This design was run with a modified .lib file in place of the original IHP SG13G2 PDK's. Gate delays, capacitances and power were changed (see the excerpt below), so these are not the results of the original IHP SG13G2. The PDK's .lef, .gds and wire RC files are unchanged.

## config.mk

```make
export PLATFORM = ihp-sg13g2
export DESIGN_NAME = serial_add_seq
export DESIGN_NICKNAME = d
export VERILOG_FILES = /design/src/rtl/serial_add_seq.sv
export SDC_FILE = /design/constraint.sdc
export NUM_CORES = 1
export LEC_CHECK = 0
export BUFFER_PORTS_ARGS = -buffer_cell sg13g2_buf_4
export CORE_AREA = 20 20 108 111
export CTS_CLUSTER_SIZE = 7
export DETAILED_ROUTE_END_ITERATION = 8
export DIE_AREA = 0 0 128 131
export LIB_FILES = /design/modified/sg13g2_stdcell_typ_1p20V_25C.lib
export PLACE_DENSITY = 0.68
export SLEW_MARGIN = 15
export SYNTH_ARGS = -nofsm -noshare
export SYNTH_HDL_FRONTEND = slang
export SYNTH_HIERARCHICAL = 1
export SYNTH_SLANG_ARGS = --single-unit
```

## constraint.sdc

```tcl
create_clock -name clk -period 2.55 [get_ports clk]
set_input_delay 0.3825 -clock clk [delete_from_list [all_inputs] [get_ports clk]]
set_output_delay 0.3825 -clock clk [all_outputs]
set_load 0.05 [all_outputs]
```

## src/rtl/serial_add_seq.sv

```systemverilog
// rtl/serial_add_seq.sv - bit-serial add/subtract sequencer around a single 1-bit full adder

module full_adder (
    input  logic A,
    input  logic B,
    input  logic Cin,
    output logic Sum,
    output logic Cout
);
    assign Sum  = A ^ B ^ Cin;
    assign Cout = (A & B) | (Cin & (A ^ B));
endmodule

module serial_add_seq #(
    parameter int WIDTH = 8
) (
    input  logic             clk,
    input  logic             rst_n,
    input  logic             in_valid,
    output logic             in_ready,
    input  logic [WIDTH-1:0] a,
    input  logic [WIDTH-1:0] b,
    input  logic             cin,
    input  logic             sub,
    output logic             out_valid,
    input  logic             out_ready,
    output logic [WIDTH-1:0] sum,
    output logic             cout,
    output logic             ovf
);
    localparam int CNT_W = (WIDTH > 2) ? $clog2(WIDTH) : 1;
    localparam logic [CNT_W-1:0] LAST = CNT_W'(WIDTH - 1);

    typedef enum logic [1:0] {
        IDLE = 2'd0,
        RUN  = 2'd1,
        DONE = 2'd2
    } state_t;

    state_t           state;
    logic [WIDTH-1:0] sa;
    logic [WIDTH-1:0] sb;
    logic [WIDTH-1:0] res;
    logic [CNT_W-1:0] cnt;
    logic             carry;
    logic             c_msb;
    logic             mode;
    logic             fa_sum;
    logic             fa_cout;

    full_adder u_fa (
        .A    (sa[0]),
        .B    (sb[0]),
        .Cin  (carry),
        .Sum  (fa_sum),
        .Cout (fa_cout)
    );

    always_ff @(posedge clk) begin
        if (!rst_n) begin
            state <= IDLE;
            sa    <= '0;
            sb    <= '0;
            res   <= '0;
            cnt   <= '0;
            carry <= 1'b0;
            c_msb <= 1'b0;
            mode  <= 1'b0;
        end else begin
            case (state)
                IDLE: begin
                    if (in_valid) begin
                        sa    <= a;
                        sb    <= sub ? ~b : b;
                        mode  <= sub;
                        carry <= sub ? 1'b1 : cin;
                        cnt   <= '0;
                        state <= RUN;
                    end
                end
                RUN: begin
                    res   <= {fa_sum, res[WIDTH-1:1]};
                    carry <= fa_cout;
                    sa    <= {1'b0, sa[WIDTH-1:1]};
                    // vacated SB bits take the inverted-operand sign fill; they never reach bit 0
                    sb    <= {mode, sb[WIDTH-1:1]};
                    cnt   <= cnt + 1'b1;
                    if (cnt == LAST) begin
                        c_msb <= carry;
                        state <= DONE;
                    end
                end
                DONE: begin
                    if (out_ready) begin
                        state <= IDLE;
                    end
                end
                default: state <= IDLE;
            endcase
        end
    end

    assign in_ready  = (state == IDLE);
    assign out_valid = (state == DONE);
    assign sum       = res;
    assign cout      = carry;
    assign ovf       = c_msb ^ carry;
endmodule

```

## ihp-sg13g2_excerpts/config.mk

```make
# Some lines of ihp-sg13g2/config.mk
# A value set with ?= is a default, which the design's own settings replace.
export DONT_USE_CELLS += \
sg13g2_lgcp_1 \
sg13g2_sighold \
sg13g2_slgcp_1 \
sg13g2_dfrbp_2
export CORE_MARGIN ?= 17.5
export PLACE_DENSITY ?= 0.65
export MIN_ROUTING_LAYER    ?= Metal2
export MAX_ROUTING_LAYER    ?= Metal5
```

## ihp-sg13g2_excerpts/tech.lef

```lef
# Some lines of ihp-sg13g2/lef/sg13g2_tech.lef
LAYER Metal1
  TYPE ROUTING ;
  DIRECTION HORIZONTAL ;
  PITCH 0.42 ;
  WIDTH 0.16 ;
END Metal1
LAYER Metal2
  TYPE ROUTING ;
  DIRECTION VERTICAL ;
  PITCH 0.48 ;
  WIDTH 0.20 ;
END Metal2
LAYER Metal3
  TYPE ROUTING ;
  DIRECTION HORIZONTAL ;
  PITCH 0.42 ;
  WIDTH 0.20 ;
END Metal3
LAYER Metal4
  TYPE ROUTING ;
  DIRECTION VERTICAL ;
  PITCH 0.48 ;
  WIDTH 0.20 ;
END Metal4
LAYER Metal5
  TYPE ROUTING ;
  DIRECTION HORIZONTAL ;
  PITCH 0.42 ;
  WIDTH 0.20 ;
END Metal5
# Some lines of ihp-sg13g2/lef/sg13g2_stdcell.lef
SITE CoreSite
  CLASS CORE ;
  SIZE 0.48 BY 3.78 ;
END CoreSite
```

## ihp-sg13g2_excerpts/setRC.tcl

```tcl
# Some lines of ihp-sg13g2/setRC.tcl
# Resistance in kohm and capacitance in pF, per um of wire. Final timing uses extracted values instead.
set_layer_rc -layer Metal2 -resistance 2.53519E-03 -capacitance 1.69121E-04
set_layer_rc -layer Metal3 -resistance 1.54329E-03 -capacitance 1.82832E-04
set_layer_rc -layer Metal4 -resistance 6.31424E-04 -capacitance 1.66454E-04
set_layer_rc -layer Metal5 -resistance 6.84051E-04 -capacitance 8.57431E-05
set_wire_rc -signal -resistance 2.07259E-03 -capacitance 1.73072E-04
set_wire_rc -clock -resistance 2.48603E-03 -capacitance 1.44812E-04
```

## ihp-sg13g2_excerpts/modified/cells.lib

```liberty
/* modified .lib: these are not the original PDK's values */
/* An excerpt, not the whole library; the values are the modified ones that the flow read. Cells:
   for some kinds of gate, the type with the most instances after synthesis of run 1. Some cells of
   the worst setup path after synthesis of run 1 are included. Delay tables are given for some arcs
   of that path, cut to the rows and columns near its slews and loads. Further tables are examples,
   with their first few index points only. Other cells, attributes and tables are omitted. */
/* /design/modified/sg13g2_stdcell_typ_1p20V_25C.lib (modified) */
library (sg13g2_stdcell_typ_1p20V_25C) {
  delay_model : table_lookup;
  capacitive_load_unit (1,pf);
  leakage_power_unit : "1pW";
  time_unit : "1ns";
  voltage_unit : "1V";
  input_threshold_pct_fall : 50;
  input_threshold_pct_rise : 50;
  nom_voltage : 1.2;
  output_threshold_pct_fall : 50;
  output_threshold_pct_rise : 50;
  slew_lower_threshold_pct_fall : 20;
  slew_lower_threshold_pct_rise : 20;
  slew_upper_threshold_pct_fall : 80;
  slew_upper_threshold_pct_rise : 80;
  power_lut_template (POWER_7x7ds1) {
    variable_1 : input_transition_time;
    variable_2 : total_output_net_capacitance;
  }
  lu_table_template (TIMING_DELAY_7x7ds1) {
    variable_1 : input_net_transition;
    variable_2 : total_output_net_capacitance;
  }
  power_lut_template (passive_POWER_7x1ds1) {
    variable_1 : input_transition_time;
  }
  cell (sg13g2_a21oi_1) {
    area : 9.072;
    cell_leakage_power : 100.74;
    pin (Y) {
      direction : "output";
      function : "!((A1*A2)+B1)";
      timing () {
        related_pin : "A1";
        timing_sense : negative_unate;
        timing_type : combinational;
        cell_rise (TIMING_DELAY_7x7ds1) {
          index_1 ("0.0186, 0.0966");
          index_2 ("0.001, 0.0234, 0.039");
          values ( \
            "0.0516012, 0.196573, 0.29561", \
            "0.0799126, 0.232278, 0.331781" \
          );
        }
      }
      internal_power () {
        related_pin : "B1";
        rise_power (POWER_7x7ds1) {
          index_1 ("0.0186, 0.0966");
          index_2 ("0.001, 0.0234, 0.039");
          values ( \
            "0.00143311, 0.00171904, 0.00169266", \
            "0.00139512, 0.00156001, 0.0015907" \
          );
        }
      }
    }
    pin (A1) {
      direction : "input";
      capacitance : 0.00301392;
    }
    pin (A2) {
      direction : "input";
      capacitance : 0.00304949;
    }
    pin (B1) {
      direction : "input";
      capacitance : 0.00287829;
    }
  }
  cell (sg13g2_and4_1) {
    area : 14.5152;
    cell_leakage_power : 147.352;
    pin (X) {
      direction : "output";
      function : "(A*B*C*D)";
      timing () {
        related_pin : "A";
        timing_sense : positive_unate;
        timing_type : combinational;
        cell_rise (TIMING_DELAY_7x7ds1) {
          index_1 ("0.0186, 0.0966, 0.174");
          index_2 ("0.001, 0.0234");
          values ( \
            "0.129713, 0.224181", \
            "0.164, 0.259251", \
            "0.192004, 0.2883" \
          );
        }
      }
    }
    pin (A) {
      direction : "input";
      capacitance : 0.00218019;
    }
    pin (B) {
      direction : "input";
      capacitance : 0.00229613;
    }
    pin (C) {
      direction : "input";
      capacitance : 0.00229189;
    }
    pin (D) {
      direction : "input";
      capacitance : 0.00229922;
    }
  }
  cell (sg13g2_buf_1) {
    area : 7.2576;
    cell_leakage_power : 110.317;
    pin (X) {
      direction : "output";
      function : "A";
    }
    pin (A) {
      direction : "input";
      capacitance : 0.002535;
    }
  }
  cell (sg13g2_buf_16) {
    area : 45.36;
    pin (X) {
      direction : "output";
      function : "A";
      timing () {
        related_pin : "A";
        timing_sense : positive_unate;
        timing_type : combinational;
        cell_rise (TIMING_DELAY_7x7ds1) {
          index_1 ("0.0186, 0.0966, 0.174");
          index_2 ("0.001, 0.3744");
          values ( \
            "0.0649247, 0.150733", \
            "0.108588, 0.19578", \
            "0.13691, 0.226441" \
          );
        }
      }
    }
    pin (A) {
      direction : "input";
      capacitance : 0.0190959;
    }
  }
  cell (sg13g2_dfrbpq_1) {
    area : 48.9888;
    cell_leakage_power : 408.413;
    pin (Q) {
      direction : "output";
      function : "IQ";
      timing () {
        related_pin : "CLK";
        timing_sense : non_unate;
        timing_type : rising_edge;
        cell_rise (TIMING_DELAY_7x7ds1) {
          index_1 ("0.0186, 0.0966");
          index_2 ("0.001, 0.0234");
          values ( \
            "0.161001, 0.228203", \
            "0.199699, 0.267493" \
          );
        }
      }
    }
    pin (CLK) {
      direction : "input";
      capacitance : 0.00312974;
      internal_power () {
        rise_power (passive_POWER_7x1ds1) {
          index_1 ("0.0186, 0.0966");
          values ( \
            "0.00751182, 0.00724914" \
          );
        }
      }
    }
    pin (D) {
      direction : "input";
      capacitance : 0.00160417;
    }
    pin (RESET_B) {
      direction : "input";
      capacitance : 0.00574793;
    }
    ff (IQ,IQN) {
      clear : "RESET_B'";
      clocked_on : "CLK";
      next_state : "D";
    }
  }
  cell (sg13g2_inv_1) {
    area : 5.4432;
    cell_leakage_power : 61.7431;
    pin (Y) {
      direction : "output";
      function : "!(A)";
    }
    pin (A) {
      direction : "input";
      capacitance : 0.00358431;
    }
  }
  cell (sg13g2_inv_2) {
    area : 7.2576;
    pin (Y) {
      direction : "output";
      function : "!(A)";
      timing () {
        related_pin : "A";
        timing_sense : negative_unate;
        timing_type : combinational;
        cell_fall (TIMING_DELAY_7x7ds1) {
          index_1 ("0.0186, 0.0966");
          index_2 ("0.001, 0.0468, 0.078");
          values ( \
            "0.0179949, 0.0745336, 0.110402", \
            "0.0355868, 0.121939, 0.161242" \
          );
        }
      }
    }
    pin (A) {
      direction : "input";
      capacitance : 0.0070936;
    }
  }
  cell (sg13g2_mux2_1) {
    area : 18.144;
    cell_leakage_power : 310.387;
    pin (X) {
      direction : "output";
      function : "(!S*A0)+(S*A1)";
      timing () {
        related_pin : "A0";
        timing_sense : positive_unate;
        timing_type : combinational;
        cell_rise (TIMING_DELAY_7x7ds1) {
          index_1 ("0.0186, 0.0966");
          index_2 ("0.001, 0.0234");
          values ( \
            "0.0707639, 0.134018", \
            "0.102573, 0.166126" \
          );
        }
      }
    }
    pin (A0) {
      direction : "input";
      capacitance : 0.00272494;
    }
    pin (A1) {
      direction : "input";
      capacitance : 0.00282692;
    }
    pin (S) {
      direction : "input";
      capacitance : 0.0049493;
    }
  }
  cell (sg13g2_nand2_1) {
    area : 7.2576;
    cell_leakage_power : 56.8719;
    pin (Y) {
      direction : "output";
      function : "!(A*B)";
      timing () {
        related_pin : "A";
        timing_sense : negative_unate;
        timing_type : combinational;
        cell_rise (TIMING_DELAY_7x7ds1) {
          index_1 ("0.0186, 0.0966, 0.174");
          index_2 ("0.001, 0.0234");
          values ( \
            "0.0209006, 0.0799115", \
            "0.0402092, 0.119152", \
            "0.049845, 0.150243" \
          );
        }
      }
      internal_power () {
        related_pin : "B";
        rise_power (POWER_7x7ds1) {
          index_1 ("0.0186, 0.0966, 0.174");
          index_2 ("0.001, 0.0234");
          values ( \
            "0.00182224, 0.00196007", \
            "0.00167973, 0.0018329", \
            "0.00178841, 0.00177529" \
          );
        }
      }
    }
    pin (A) {
      direction : "input";
      capacitance : 0.00288593;
    }
    pin (B) {
      direction : "input";
      capacitance : 0.00297812;
    }
  }
  cell (sg13g2_nor2_1) {
    area : 7.2576;
    cell_leakage_power : 92.8743;
    pin (Y) {
      direction : "output";
      function : "!(A+B)";
      timing () {
        related_pin : "A";
        timing_sense : negative_unate;
        timing_type : combinational;
        cell_rise (TIMING_DELAY_7x7ds1) {
          index_1 ("0.0186, 0.0966, 0.174");
          index_2 ("0.039, 0.0648");
          values ( \
            "0.420314, 0.657406", \
            "0.470594, 0.708646", \
            "0.515882, 0.75409" \
          );
        }
      }
    }
    pin (A) {
      direction : "input";
      capacitance : 0.00273661;
    }
    pin (B) {
      direction : "input";
      capacitance : 0.00262715;
    }
  }
  cell (sg13g2_o21ai_1) {
    area : 9.072;
    cell_leakage_power : 121.574;
    pin (Y) {
      direction : "output";
      function : "!((A1+A2)*B1)";
      timing () {
        related_pin : "A1";
        timing_sense : negative_unate;
        timing_type : combinational;
        cell_rise (TIMING_DELAY_7x7ds1) {
          index_1 ("0.0186, 0.0966");
          index_2 ("0.001, 0.0234, 0.039");
          values ( \
            "0.100931, 0.337677, 0.499786", \
            "0.143976, 0.386608, 0.549145" \
          );
        }
      }
    }
    pin (A1) {
      direction : "input";
      capacitance : 0.00310183;
    }
    pin (A2) {
      direction : "input";
      capacitance : 0.00307335;
    }
    pin (B1) {
      direction : "input";
      capacitance : 0.00295286;
    }
  }
  cell (sg13g2_or4_1) {
    area : 14.5152;
    cell_leakage_power : 132.797;
    pin (X) {
      direction : "output";
      function : "(A+B+C+D)";
      timing () {
        related_pin : "A";
        timing_sense : positive_unate;
        timing_type : combinational;
        cell_rise (TIMING_DELAY_7x7ds1) {
          index_1 ("0.0186, 0.0966, 0.174");
          index_2 ("0.001, 0.0234, 0.039");
          values ( \
            "0.074305, 0.15091, 0.199514", \
            "0.121693, 0.19813, 0.24675", \
            "0.154439, 0.232234, 0.280677" \
          );
        }
      }
    }
    pin (A) {
      direction : "input";
      capacitance : 0.0024067;
    }
    pin (B) {
      direction : "input";
      capacitance : 0.00232235;
    }
    pin (C) {
      direction : "input";
      capacitance : 0.00229188;
    }
    pin (D) {
      direction : "input";
      capacitance : 0.00221553;
    }
  }
  cell (sg13g2_tiehi) {
    area : 7.2576;
    cell_leakage_power : 83.6152;
    pin (L_HI) {
      direction : "output";
      function : "1";
    }
  }
  cell (sg13g2_xor2_1) {
    area : 14.5152;
    cell_leakage_power : 157.094;
    pin (X) {
      direction : "output";
      function : "(A^B)";
      timing () {
        related_pin : "A";
        timing_sense : non_unate;
        timing_type : combinational;
        cell_rise (TIMING_DELAY_7x7ds1) {
          index_1 ("0.0186, 0.0966");
          index_2 ("0.001, 0.0234");
          values ( \
            "0.0610752, 0.198294", \
            "0.0908332, 0.232718" \
          );
        }
      }
    }
    pin (A) {
      direction : "input";
      capacitance : 0.00729649;
    }
    pin (B) {
      direction : "input";
      capacitance : 0.00652222;
    }
  }
}
```

# results with the modified .lib
# Word level (Yosys, flattened, before mapping)

Cells that the tools add are included.
Widths: inputs -> output; s select.

Muxes and demuxes: 14
Bitwise logic cells: 7
Equality and inequality tests: 6
Reduce and logical (&&, ||, !) cells: 6
Add/sub/neg operators: 1

Operators with widths:

| cell                | number |
|---|---|
| $pmux 8 s2          | 2 |
| $mux 8              | 3 |
| $not 8->8           | 1 |
| $mux 2              | 3 |
| $pmux 2 s3          | 1 |
| $pmux 3 s2          | 1 |
| $reduce_and 2->1    | 3 |
| $ne 2x2->1 const B  | 2 |
| $add 3x1->3 const B | 1 |
| $eq 3x3->1 const B  | 1 |
| $mux 3              | 1 |
| $reduce_and 3->1    | 1 |
| $xor 1x1->1         | 3 |
| $and 1x1->1         | 2 |
| $eq 2x1->1 const B  | 1 |
| $eq 2x2->1 const B  | 1 |
| $logic_not 2->1     | 1 |
| $mux 1              | 2 |
| $ne 2x1->1 const B  | 1 |
| $pmux 1 s2          | 1 |
| $reduce_bool 2->1   | 1 |
| $or 1x1->1          | 1 |

Bits in registers: 32

# Longest topological paths before layout

Gate-level depths: netlist of run 1.

Depth in word-level cells: 4
Mapped depth: 7
Depth with buffers taken out: 4

# Cells and area by module

The synthesis of run 1 kept the hierarchy.

Modules (own cells, without submodules):

| module         | times used | area an instance (sq um) | cells an instance |
|---|---|---|---|
| serial_add_seq | 1          | 2955.3                   | 175 |
| full_adder     | 1          | 52.6                     | 5 |

# Worst setup path before layout of run 1

Ideal clock, no wire load.

Kind: reg2out
Start: register state[1]
End: output out_valid
Data arrival time: 911 ps
Cell stages (with the launch flop): 4
Buffers on the path: 1
Setup slack: 1257 ps
Data required time: 2168 ps
Cell sequence: dfrbpq_1 -> buf_16 -> inv_2 -> nor2_1

Cells in the longest elaborated chain, start to end: 1

RTL lines:

| what                     | RTL line | source |
|---|---|---|
| start: declaration       | 40       | `state_t state;` |
| start signal: assignment | 61       | `state <= IDLE;` |
| start signal: assignment | 78       | `state <= RUN;` |
| start signal: assignment | 90       | `state <= DONE;` |
| $eq 2x2->1               | 104      | `assign out_valid = (state == DONE);` |
| end: declaration         | 25       | `output logic out_valid,` |

Every way passes these cells.

# Final worst setup path of run 1

Same ends and word-level chain as after synthesis.

# Use of the excerpt's cells after synthesis of run 1

Instances and area:

| library cell     | number | area (sq um) |
|---|---|---|
| nand2_1          | 35     | 254.0 |
| dfrbpq_1         | 32     | 1567.6 |
| a21oi_1          | 29     | 263.1 |
| o21ai_1          | 21     | 190.5 |
| xor2_1           | 9      | 130.6 |
| nor2_1           | 9      | 65.3 |
| buf_1            | 4      | 29.0 |
| inv_1            | 4      | 21.8 |
| buf_16           | 1      | 45.4 |
| mux2_1           | 1      | 18.1 |
| and4_1           | 1      | 14.5 |
| or4_1            | 1      | 14.5 |
| inv_2            | 1      | 7.3 |
| tiehi            | 1      | 7.3 |
| other types (13) | 31     | 378.8 |
| total            | 180    | 3007.9 |

# Worst setup path after synthesis of run 1, arc by arc

Ideal clock, no wire load.

Kind: reg2out
Clock arrival at the launching flip-flop: 0.0000 ns

Arc by arc:

| library cell | pins     | transitions  | input slew (ns) | fanout | output load (pF) | arc delay (ns) | output arrival (ns) |
|---|---|---|---|---|---|---|---|
| dfrbpq_1     | CLK -> Q | rise -> rise | 0.0000          | 1      | 0.0194           | 0.2069         | 0.2069 |
| buf_16       | A -> X   | rise -> rise | 0.0905          | 9      | 0.0373           | 0.1136         | 0.3205 |
| inv_2        | A -> Y   | rise -> fall | 0.0307          | 4      | 0.0115           | 0.0348         | 0.3553 |
| nor2_1       | A -> Y   | fall -> rise | 0.0266          | 2      | 0.0531           | 0.5555         | 0.9108 |

Data arrival time: 0.9108 ns
Data required time: 2.1675 ns
Setup slack: 1.2567 ns

# results with the modified .lib
==> run metrics, run 1 <==
tap cells=0; Critical Path Source Type=flop; Bufs on Longest Clock Path=2; total clock sinks=32; Die H=131 um; DRC viols=0; first-pass GRT wire length=8445 um; total power=approximately 0.00084 W; setup_tns=0 ns; main area contributors after synthesis=dfrbpq_1 52%, a21oi_1 8.7%, nand2_1 8.4%; multiplexer share of the synthesized area=0.6032%; post-layout util=49.23%; max-fanout violation count=0; CP Class=reg -> out; WL final=roughly 5200 um; final setup fails=0; Final period util=61.46%; Synth Register Bits=32; row count=23; antenna violations before repair=0; vias per cell=roughly 5.3; Non-Filler Instances=around 260; detailed placer's ending HPWL=4108 um; Ys Warns=4; clk slew on worst S/H paths=around 0.05 ns; total grt overflow=0; Comb pwr share=12.1%; initial drt markers=65; post-route minimum period=1.567 ns; Avg Inst Size Synth=16.71 um2; internal power component=between 0.0006 and 0.0007 W; CTS buffer count=9; I/O pin total=34; Mapped Cells=180; Worst slew margin=79.30%; XOR/XNOR Fraction of Synth Area=5.308%; GP Congestion=roughly 0.47; setup ws final=0.9827 ns; status=completed; First-pass DRT Iterations=4; Global Route Usage Sum=between 4 and 5%; Synth top area share=52.12%; DIE AREA=0.01677 mm2; Final nets=~280; setup bufs post-CTS=0; largest family of logic cells by synthesized area=compound AO/OA/AOI/OAI gates; Detail Route Antenna Nets=0; power density over the cells=~220 mW/mm2; Net Sw Power=0.0001949 W; final hold vios=0; Final Max Tran Viols=0; Worst Path Max Fanout=6; number of inserted diodes=0; htree depth=3; RSZ-0062 raised after global routing=false; Primary FF master, synth=dfrbpq_1; Netlist Area Pre-Place=~0.0030 mm2; Net Sw Frac=23.22%; Reg power frac=between 50% and 60%; largest net degree at the start of global routing=9; clock power share=29.0%; Initial Util=39.39%; worst-margin pin slew=0.5192 ns; PortBufs=33; via count=1353; Seq/Total Area, Yosys=around 52%; Hold Buf Count CTS=0; worst-skew pair later-pin latency=0.26 ns; VDD IR max=0.002446 V; setup slack at placement=1.098 ns; CTS tree=built; Root Buffer Master=buf_4; share of layout cells above drive strength 1=between 10% and 20%; Clock Skew=0.002995 ns; DR WL/cell=between 20 and 25 um; CP Capture Type=output pin; Simple-Gate Fraction of Synth Area=~15%; area leader, netlist=dfrbpq_1; Leakage Power=~350 nW; hold crit path type=in -> reg; Max Cap Viol=0; layout overhead on the synthesized area=24.97%; DP Cell Count=between 200 and 250; share of the synthesized area in compound gates (AO/OA/AOI/OAI)=19.17%; die extent in x=128 um; Yosys cell types=27; arrival time at the worst endpoint=about 1.2 ns; number of global-route vias before repair=between 1000 and 1500; post_cts resized=0; Fmax=638.1 MHz; required time of the critical path=2.17 ns; core region area=0.007637 mm2
[registers in the layout, summed over array words and instances, names as in the netlist]
register	cells
state	2
mode	1
sa	8
sb	8
cnt	3
c_msb	1
sum	8
cout	1
[metal layers]
metal   GRT usage [%]  wire (um)
Metal4              0         47
Metal3          7.044       2138
Metal5              0          0
Metal2          11.71       3010
[placed cells by master, fill, tap and decap left out, types with 2 or more instances in the layout]
master    Yosys  routed
buf_4         3      42
nand2_1      35      35
dfrbpq_1     32      32
tiehi         1      32
a21oi_1      29      29
o21ai_1      21      21
buf_1         4      15
a22oi_1      10      10
nor2_1        9       9
xor2_1        9       9
inv_1         4       4
nand2b_1      3       3
nand3_1       2       2
xnor2_1       2       2
[critical path: stages, from the launching register on]
cell,delay (ns)
dfrbpq_1,0.24
buf_1,0.20
inv_2,0.08
nor2_1,0.18
buf_4,0.22
[path summary, 6_finish.rpt]
check | startpoint | end | slack (ns) | cells after the start
worst min register to register | sum[0] | sum[0] | 0.32 | 2
worst min-delay path | a[2] | sa[2] | 0.30 | 3
worst max register to register | state[0] | sb[3] | 1.15 | 5
worst max-delay path | state[1] | out_valid | 0.98 | 4
[cells by family (layout without fill, tap and decap cells)]
group,Yosys count,after routing
AO/OA/AOI/OAI,61,61
buffers and inverters,18,62
XOR/XNOR,11,11
other,1,32
AND/OR/NAND/NOR,56,56
flip-flops,32,32
multiplexers,1,1
[final cells by class]
cell class | count | area [um2]
Inverter | 5 | 29.03
Sequential cell | 32 | 1568
Timing Repair Buffer | 48 | 587.9
Clock buffer | 9 | 130.6
Multi-Input combinational cell | 129 | 1212
Fill cell | 468 | 3877
Tie cell | 32 | 232.2
[power groups by stage]
stage	Clock [W]	Sequential, W	Combinational [W]
after global placement	0	0.000500	0.000101
after detailed placement	0	0.000501	0.000102
after floorplan	0	0.000502	0.0000644
after global routing	0.000270	0.000496	0.000114
final	0.000243	0.000495	0.000101
after CTS	0.000252	0.000495	0.000102
[cells in the mapped netlist, types with 2 or more instances]
cell       n
nand2_1   35
nor2_1     9
buf_8      2
nand3_1    2
a21oi_1   29
buf_4      3
xor2_1     9
nand2b_1   3
buf_1      4
o21ai_1   21
inv_1      4
a22oi_1   10
buf_2      3
xnor2_1    2
dfrbpq_1  32
[through the flow]
step | hold slack [ns] | cell area (um2)
6_report | 0.2992 | 3759
4_1_cts | 0.2950 | 3759
5_1_grt | 0.2847 | 3759
2_1_floorplan | 0.2881 | 3233
3_5_place_dp | 0.3131 | 3629
3_3_place_gp | 0.3039 | 3629
(Power assumes the default switching activity.)
==> inputs of run 2 (changes only) <==
clock period = 1.45 ns   (was 2.55 ns; I/O delays follow)
# results with the modified .lib
==> run 2 against run 1 <==
  * Combinational power up 79%
  * Power up 77%
  * Worst setup slack worse by 0.86 ns
  * Hold slack worse by 0.17 ns
  * Utilization up 0.24 points
  * Clock-buffer cell count unchanged
  * First-iteration DRC count up 9.2%
  * Sequential share of layout area down 0.20 points
  * Routed wire length up 5.9%
  * Critical path type unchanged
  * Largest cell class unchanged
  * Largest power group unchanged
==> run metrics, run 2 (synthesis gave the netlist of run 1 again) <==
status=completed; Non-Filler Instances=257 (+0.78%); required time of the critical path=1.23 ns (-0.94 ns); first-pass GRT wire length=8992 um (+6.5%); DRC viols=0 (unchanged); Final Max Tran Viols=0 (unchanged); setup_tns=0 ns (unchanged); PortBufs=33 (unchanged); via count=1385 (+2.4%); design area=0.003778 mm2 (+0.48%); VDD IR max=0.002504 V (+2.4%); Root Buffer Master=buf_4; htree depth=3 (unchanged); share of layout cells above drive strength 1=18.29% (+0.25 points); CP Capture Type=output pin; crit path launch=state[1]; post-route minimum period=1.329 ns; number of inserted diodes=0 (unchanged); crit-path cells=buf_1 -> nor2_2 -> buf_4; power density over the cells=392.5 mW/mm2 (+76%); routing usage on Metal2=12.69% (+0.98 points); Clock Skew=0.004647 ns (+0.001652 ns); Hold Buf Count CTS=0 (unchanged); vias per cell=5.389 (+1.6%); Critical Path Slowest Stage Cell=dfrbpq_1; WL final=5504 um (+5.9%); Worst slew margin=90.86% (+12 points); max-fanout violation count=0 (unchanged); DP Area=0.003643 mm2 (+0.40%); DP Cell Count=248 (+0.81%); tap cells=0 (unchanged); detailed placer's ending HPWL=4222 um (+2.8%); arrival time at the worst endpoint=1.11 ns (-0.07 ns); Final nets=281 (+0.72%); Worst Path Max Fanout=6 (unchanged); RSZ-0062 raised after global routing=false; core region area=0.007637 mm2 (unchanged); Metal3 usage=7.368% (+0.32 points); total clock sinks=32 (unchanged); Bufs on Longest Clock Path=2 (unchanged); Critical Path Max Stage Delay=0.27 ns (+0.03 ns); Initial Util=39.39% (unchanged); layout overhead on the synthesized area=25.57%; hold path start=a[3]; Fmax=752.7 MHz; antenna violations before repair=0 (unchanged); First-pass DRT Iterations=4 (unchanged); Leakage Power=344.8 nW (-0.23%); number of global-route vias before repair=1462 (+2.2%); Reg area=0.001568 mm2 (unchanged); GP Congestion=0.4741 (+0.19%); worst-margin pin slew=0.2291 ns (-0.2901 ns); Global Route Usage Sum=4.879% (+0.31 points); CTS tree=built; Critical Path Source Type=flop; total power=0.001483 W (+77%); CP Class=reg -> out; CTS buffer count=9 (unchanged); DR WL/cell=21.42 um (+5.1%); Die H=131 um (unchanged); final setup fails=0 (unchanged); Detail Route Antenna Nets=0 (unchanged); initial drt markers=71 (+9.2%); die extent in x=128 um (unchanged); commonest non-fill, non-tap cell in the layout=buf_4; largest net degree at the start of global routing=9 (unchanged); DIE AREA=0.01677 mm2 (unchanged); grt peak-use layer=Metal2; Max Cap Viol=0 (unchanged); # fillers=469 (+0.21%); I/O pin total=34 (unchanged); total grt overflow=0 (unchanged); commonest non-fill, non-tap cells in the layout=42 x buf_4, 35 x nand2_1, 32 x dfrbpq_1, 32 x tiehi, 29 x a21oi_1; GR Metal4 Demand/Resource=0% (unchanged); Hold WS=0.1335 ns (-0.1657 ns); worst-skew pair later-pin latency=0.27 ns (about the same); hold crit path type=in -> reg; r2r startpoint=state[0]; flop-to-flop setup slack=0.17 ns (-0.98 ns); final hold vios=0 (unchanged); row count=23 (unchanged); clk slew on worst S/H paths=0.04 ns (about the same); multi-input logic area=0.001216 mm2 (+0.30%); Final period util=91.62%
## run 2: cell types whose count changed in the layout (fill, tap and decap cells not counted), sizes merged
cell  delta
buf      +2
## run 2: final timing paths
check,to,depth (start not counted)
hold / removal,sa[3],3
setup / recovery,in_ready,3
hold reg to reg,sum[0],2
setup reg to reg,sb[4],4
## run 2: routing by layer
metal   wire (um)  part of all wire, %
Metal2       3062                   56
Metal3       2270                   41
Metal4        170                  3.1
Metal5          0                    0
## run 2: worst max-delay path, delay by kind of cell, from the launching register on
kind / cells / cell delay (ns)
flops: 1 / 0.27
buf+inv: 2 / 0.39
simple gates: 1 / 0.19
## run 2: cell type report
class,count,area share [%]
clock buffer,9,3.458
multi-input combinational,129,32.18
inverter,5,0.7685
sequential,32,41.50
tie,32,6.148
timing repair buffer,50,15.95
## run 2: through the flow
stage          worst slack (ns)  utilization, %
2_1_floorplan            0.1759               -
3_3_place_gp             0.3051           47.71
3_5_place_dp             0.2579           47.71
4_1_cts                  0.1158           49.47
5_1_grt                 0.01219           49.47
6_report                 0.1215           49.47
## run 2: what timing repair did
action                     in CTS  in global routing
setup endpoints to repair       1                  0
resized for setup               1                  0
setup buffers                   0                  0
## run 2: power by group
part,switching (W),internal [W]
logic,0.000108,0.0000730
registers,0.0000238,0.000847
clock network,0.000217,0.000213
==> inputs of run 3 (changes only) <==
CORE_AREA = 20 20 99 102   (was 20 20 108 111)
DIE_AREA = 0 0 119 122   (was 0 0 128 131)
PLACE_DENSITY = 0.8   (was 0.68)
clock period = 1.3 ns   (was 1.45 ns; I/O delays follow)
# results with the modified .lib
==> run 3 against run 2 <==
  * Design area up 0.91%
  * Register-to-register slack worse by 0.05 ns
  * Clock skew rose by 0.0011 ns
  * Global-route usage rose by 0.48 points
  * Largest power group unchanged
==> run metrics, run 3 (synthesis gave the netlist of run 1 again) <==
status=completed; First-pass DRT Iterations=4 (unchanged); flop-to-flop setup slack=0.12 ns (-0.05 ns); Root Buffer Master=buf_4; Non-Filler Instances=260 (+1.2%); worst-skew pair later-pin latency=0.27 ns (about the same); Final Max Tran Viols=0 (unchanged); VDD IR max=0.003560 V (+42%); Net Sw Power=0.0003759 W (+7.6%); Initial Util=50.55% (+11 points); routing usage on Metal2=14.53% (+1.8 points); routed wl Metal3=2197 um (-3.2%); Global Route Usage Sum=5.361% (+0.48 points); Final period util=approximately 92%; number of global-route vias before repair=1378 (-5.7%); power density over the cells=431.2 mW/mm2 (+9.8%); worst-margin pin slew=0.1918 ns (-0.03726 ns); share of layout cells above drive strength 1=20.38% (+2.1 points); clock power share=28.5% (-0.5 points); FF-to-FF path depth=5 (+1); Reg power frac=59.1% (+0.3 points); Critical Path Source Type=flop; commonest non-fill, non-tap cell in the layout=buf_4; antenna violations before repair=0 (unchanged); Max Cap Viol=0 (unchanged); FF-to-FF End=sum[6]; Critical Path Slowest Stage Cell=dfrbpq_1; required time of the critical path=1.11 ns (-0.12 ns); row count=20 (-13%); largest net degree at the start of global routing=9 (unchanged); tap cells=0 (unchanged); CTS buffer count=9 (unchanged); Comb pwr share=12.4% (+0.2 points); htree depth=3 (unchanged); final setup fails=0 (unchanged); r2r startpoint=state[0]; # fillers=318 (-32%); CP Capture Type=output pin; post-route minimum period=1.202 ns; CTS tree=built; Final nets=284 (+1.1%); Reg area=0.001568 mm2 (unchanged); final hold vios=0 (unchanged); layout overhead on the synthesized area=26.72%; via count=1349 (-2.6%); vias per cell=5.188 (-3.7%); Leakage Power=193.5 nW (-44%); crit path launch=state[0]; internal power component=0.001268 W (+12%); DRC viols=0 (unchanged); Bufs on Longest Clock Path=2 (unchanged); DP Area=0.003661 mm2 (+0.50%); die extent in x=119 um (-7.0%); hold crit path type=in -> reg; DP Cell Count=250 (+0.81%); multi-input logic area=0.001219 mm2 (+0.30%); detailed placer's ending HPWL=4101 um (-2.9%); initial drt markers=73 (+2.8%); WL final=5090 um (-7.5%); Metal4 wire length=67 um (-61%); Critical Path Max Stage Delay=0.24 ns (-0.03 ns); max-fanout violation count=0 (unchanged); Worst slew margin=92.35% (+1.5 points); CP Class=reg -> out; Fmax=831.9 MHz; Net Sw Frac=22.87% (-0.69 points); total power=0.001644 W (+11%); Die H=122 um (-6.9%); clk slew on worst S/H paths=0.05 ns (about the same); first-pass GRT wire length=8380 um (-6.8%); GR Metal4 Demand/Resource=0% (unchanged); I/O pin total=34 (unchanged); total clock sinks=32 (unchanged); crit-path cells=buf_1 -> nor2_2 -> buf_4; number of inserted diodes=0 (unchanged); arrival time at the worst endpoint=1.01 ns (-0.10 ns); GP Congestion=0.4793 (+1.1%); Detail Route Antenna Nets=0 (unchanged); PortBufs=33 (unchanged); DR WL/cell=19.58 um (-8.6%); design area=0.003812 mm2 (+0.91%); total grt overflow=0 (unchanged); post-layout util=64.05% (+15 points); worst setup path endpoint=in_ready; setup_tns=0 ns (unchanged); Hold Buf Count CTS=0 (unchanged); Metal2 WL=2825 um (-7.7%); DIE AREA=0.01452 mm2 (-13%); core region area=0.005951 mm2 (-22%); Metal3 usage=7.892% (+0.52 points); Clock Skew=0.005759 ns (+0.001112 ns); commonest non-fill, non-tap cells in the layout=42 x buf_4, 35 x nand2_1, 32 x dfrbpq_1, 32 x tiehi, 29 x a21oi_1; grt peak-use layer=Metal2; Worst Path Max Fanout=7 (+1); RSZ-0062 raised after global routing=false
## run 3: cell types whose count changed in the layout (fill, tap and decap cells not counted), sizes merged
| cell | previous run | this run |
|---|---|---|
| buf | 59 | 62 |
## run 3: metrics by stage
step,worst slack [ns],hold WS (ns)
finish,0.09795,0.1016
detailed placement,0.1375,0.3143
CTS,0.003706,0.09540
global route,0.01295,0.08617
floorplan,0.02587,0.2881
global placement,0.1743,0.3020
## run 3: cell type report
cell class	instances	area share, %
Clock buffer	9	3.427
Inverter	5	0.7615
Multi-Input combinational cell	129	31.98
Sequential cell	32	41.12
Tie cell	32	6.092
Timing Repair Buffer	53	16.61
## run 3: layer usage
metal / vias to the layer above / part of all wire [%]
Metal5: - / 0
Metal4: 0 / 1.3
Metal3: 20 / 43
Metal2: 562 / 56
Metal1: 767 / -
## run 3: critical path, delay by kind of cell (launching register included)
kind | cells | cell delay (ns)
buffers and inverters | 2 | 0.35
flip-flops | 1 | 0.24
AND/OR/NAND/NOR | 1 | 0.15
## run 3: worst min path at each step
stage                  end   start  cells after the start  slack, ns
global placement    sum[0]  sum[0]                      2       0.30
CTS                  sa[6]    a[6]                      3        0.1
detailed placement  sum[0]  sum[0]                      2       0.31
global route         sa[6]    a[6]                      3       0.09
finish               sa[6]    a[6]                      3       0.10
floorplan             mode    mode                      2       0.29
## run 3: power groups by stage
stage                     clock network [W]  logic (W)  registers, W
after floorplan                           0   0.000126      0.000985
after CTS                          0.000480   0.000202      0.000972
after global routing               0.000514   0.000229      0.000975
final                              0.000468   0.000204      0.000972
after detailed placement                  0   0.000201      0.000983
after global placement                    0   0.000198      0.000981
## run 3: what timing repair did
item | in CTS | in global routing
setup buffers | 0 | 1
gates resized for setup | 1 | 4
endpoints found under the setup margin | 1 | 3
pin swaps | 0 | 1
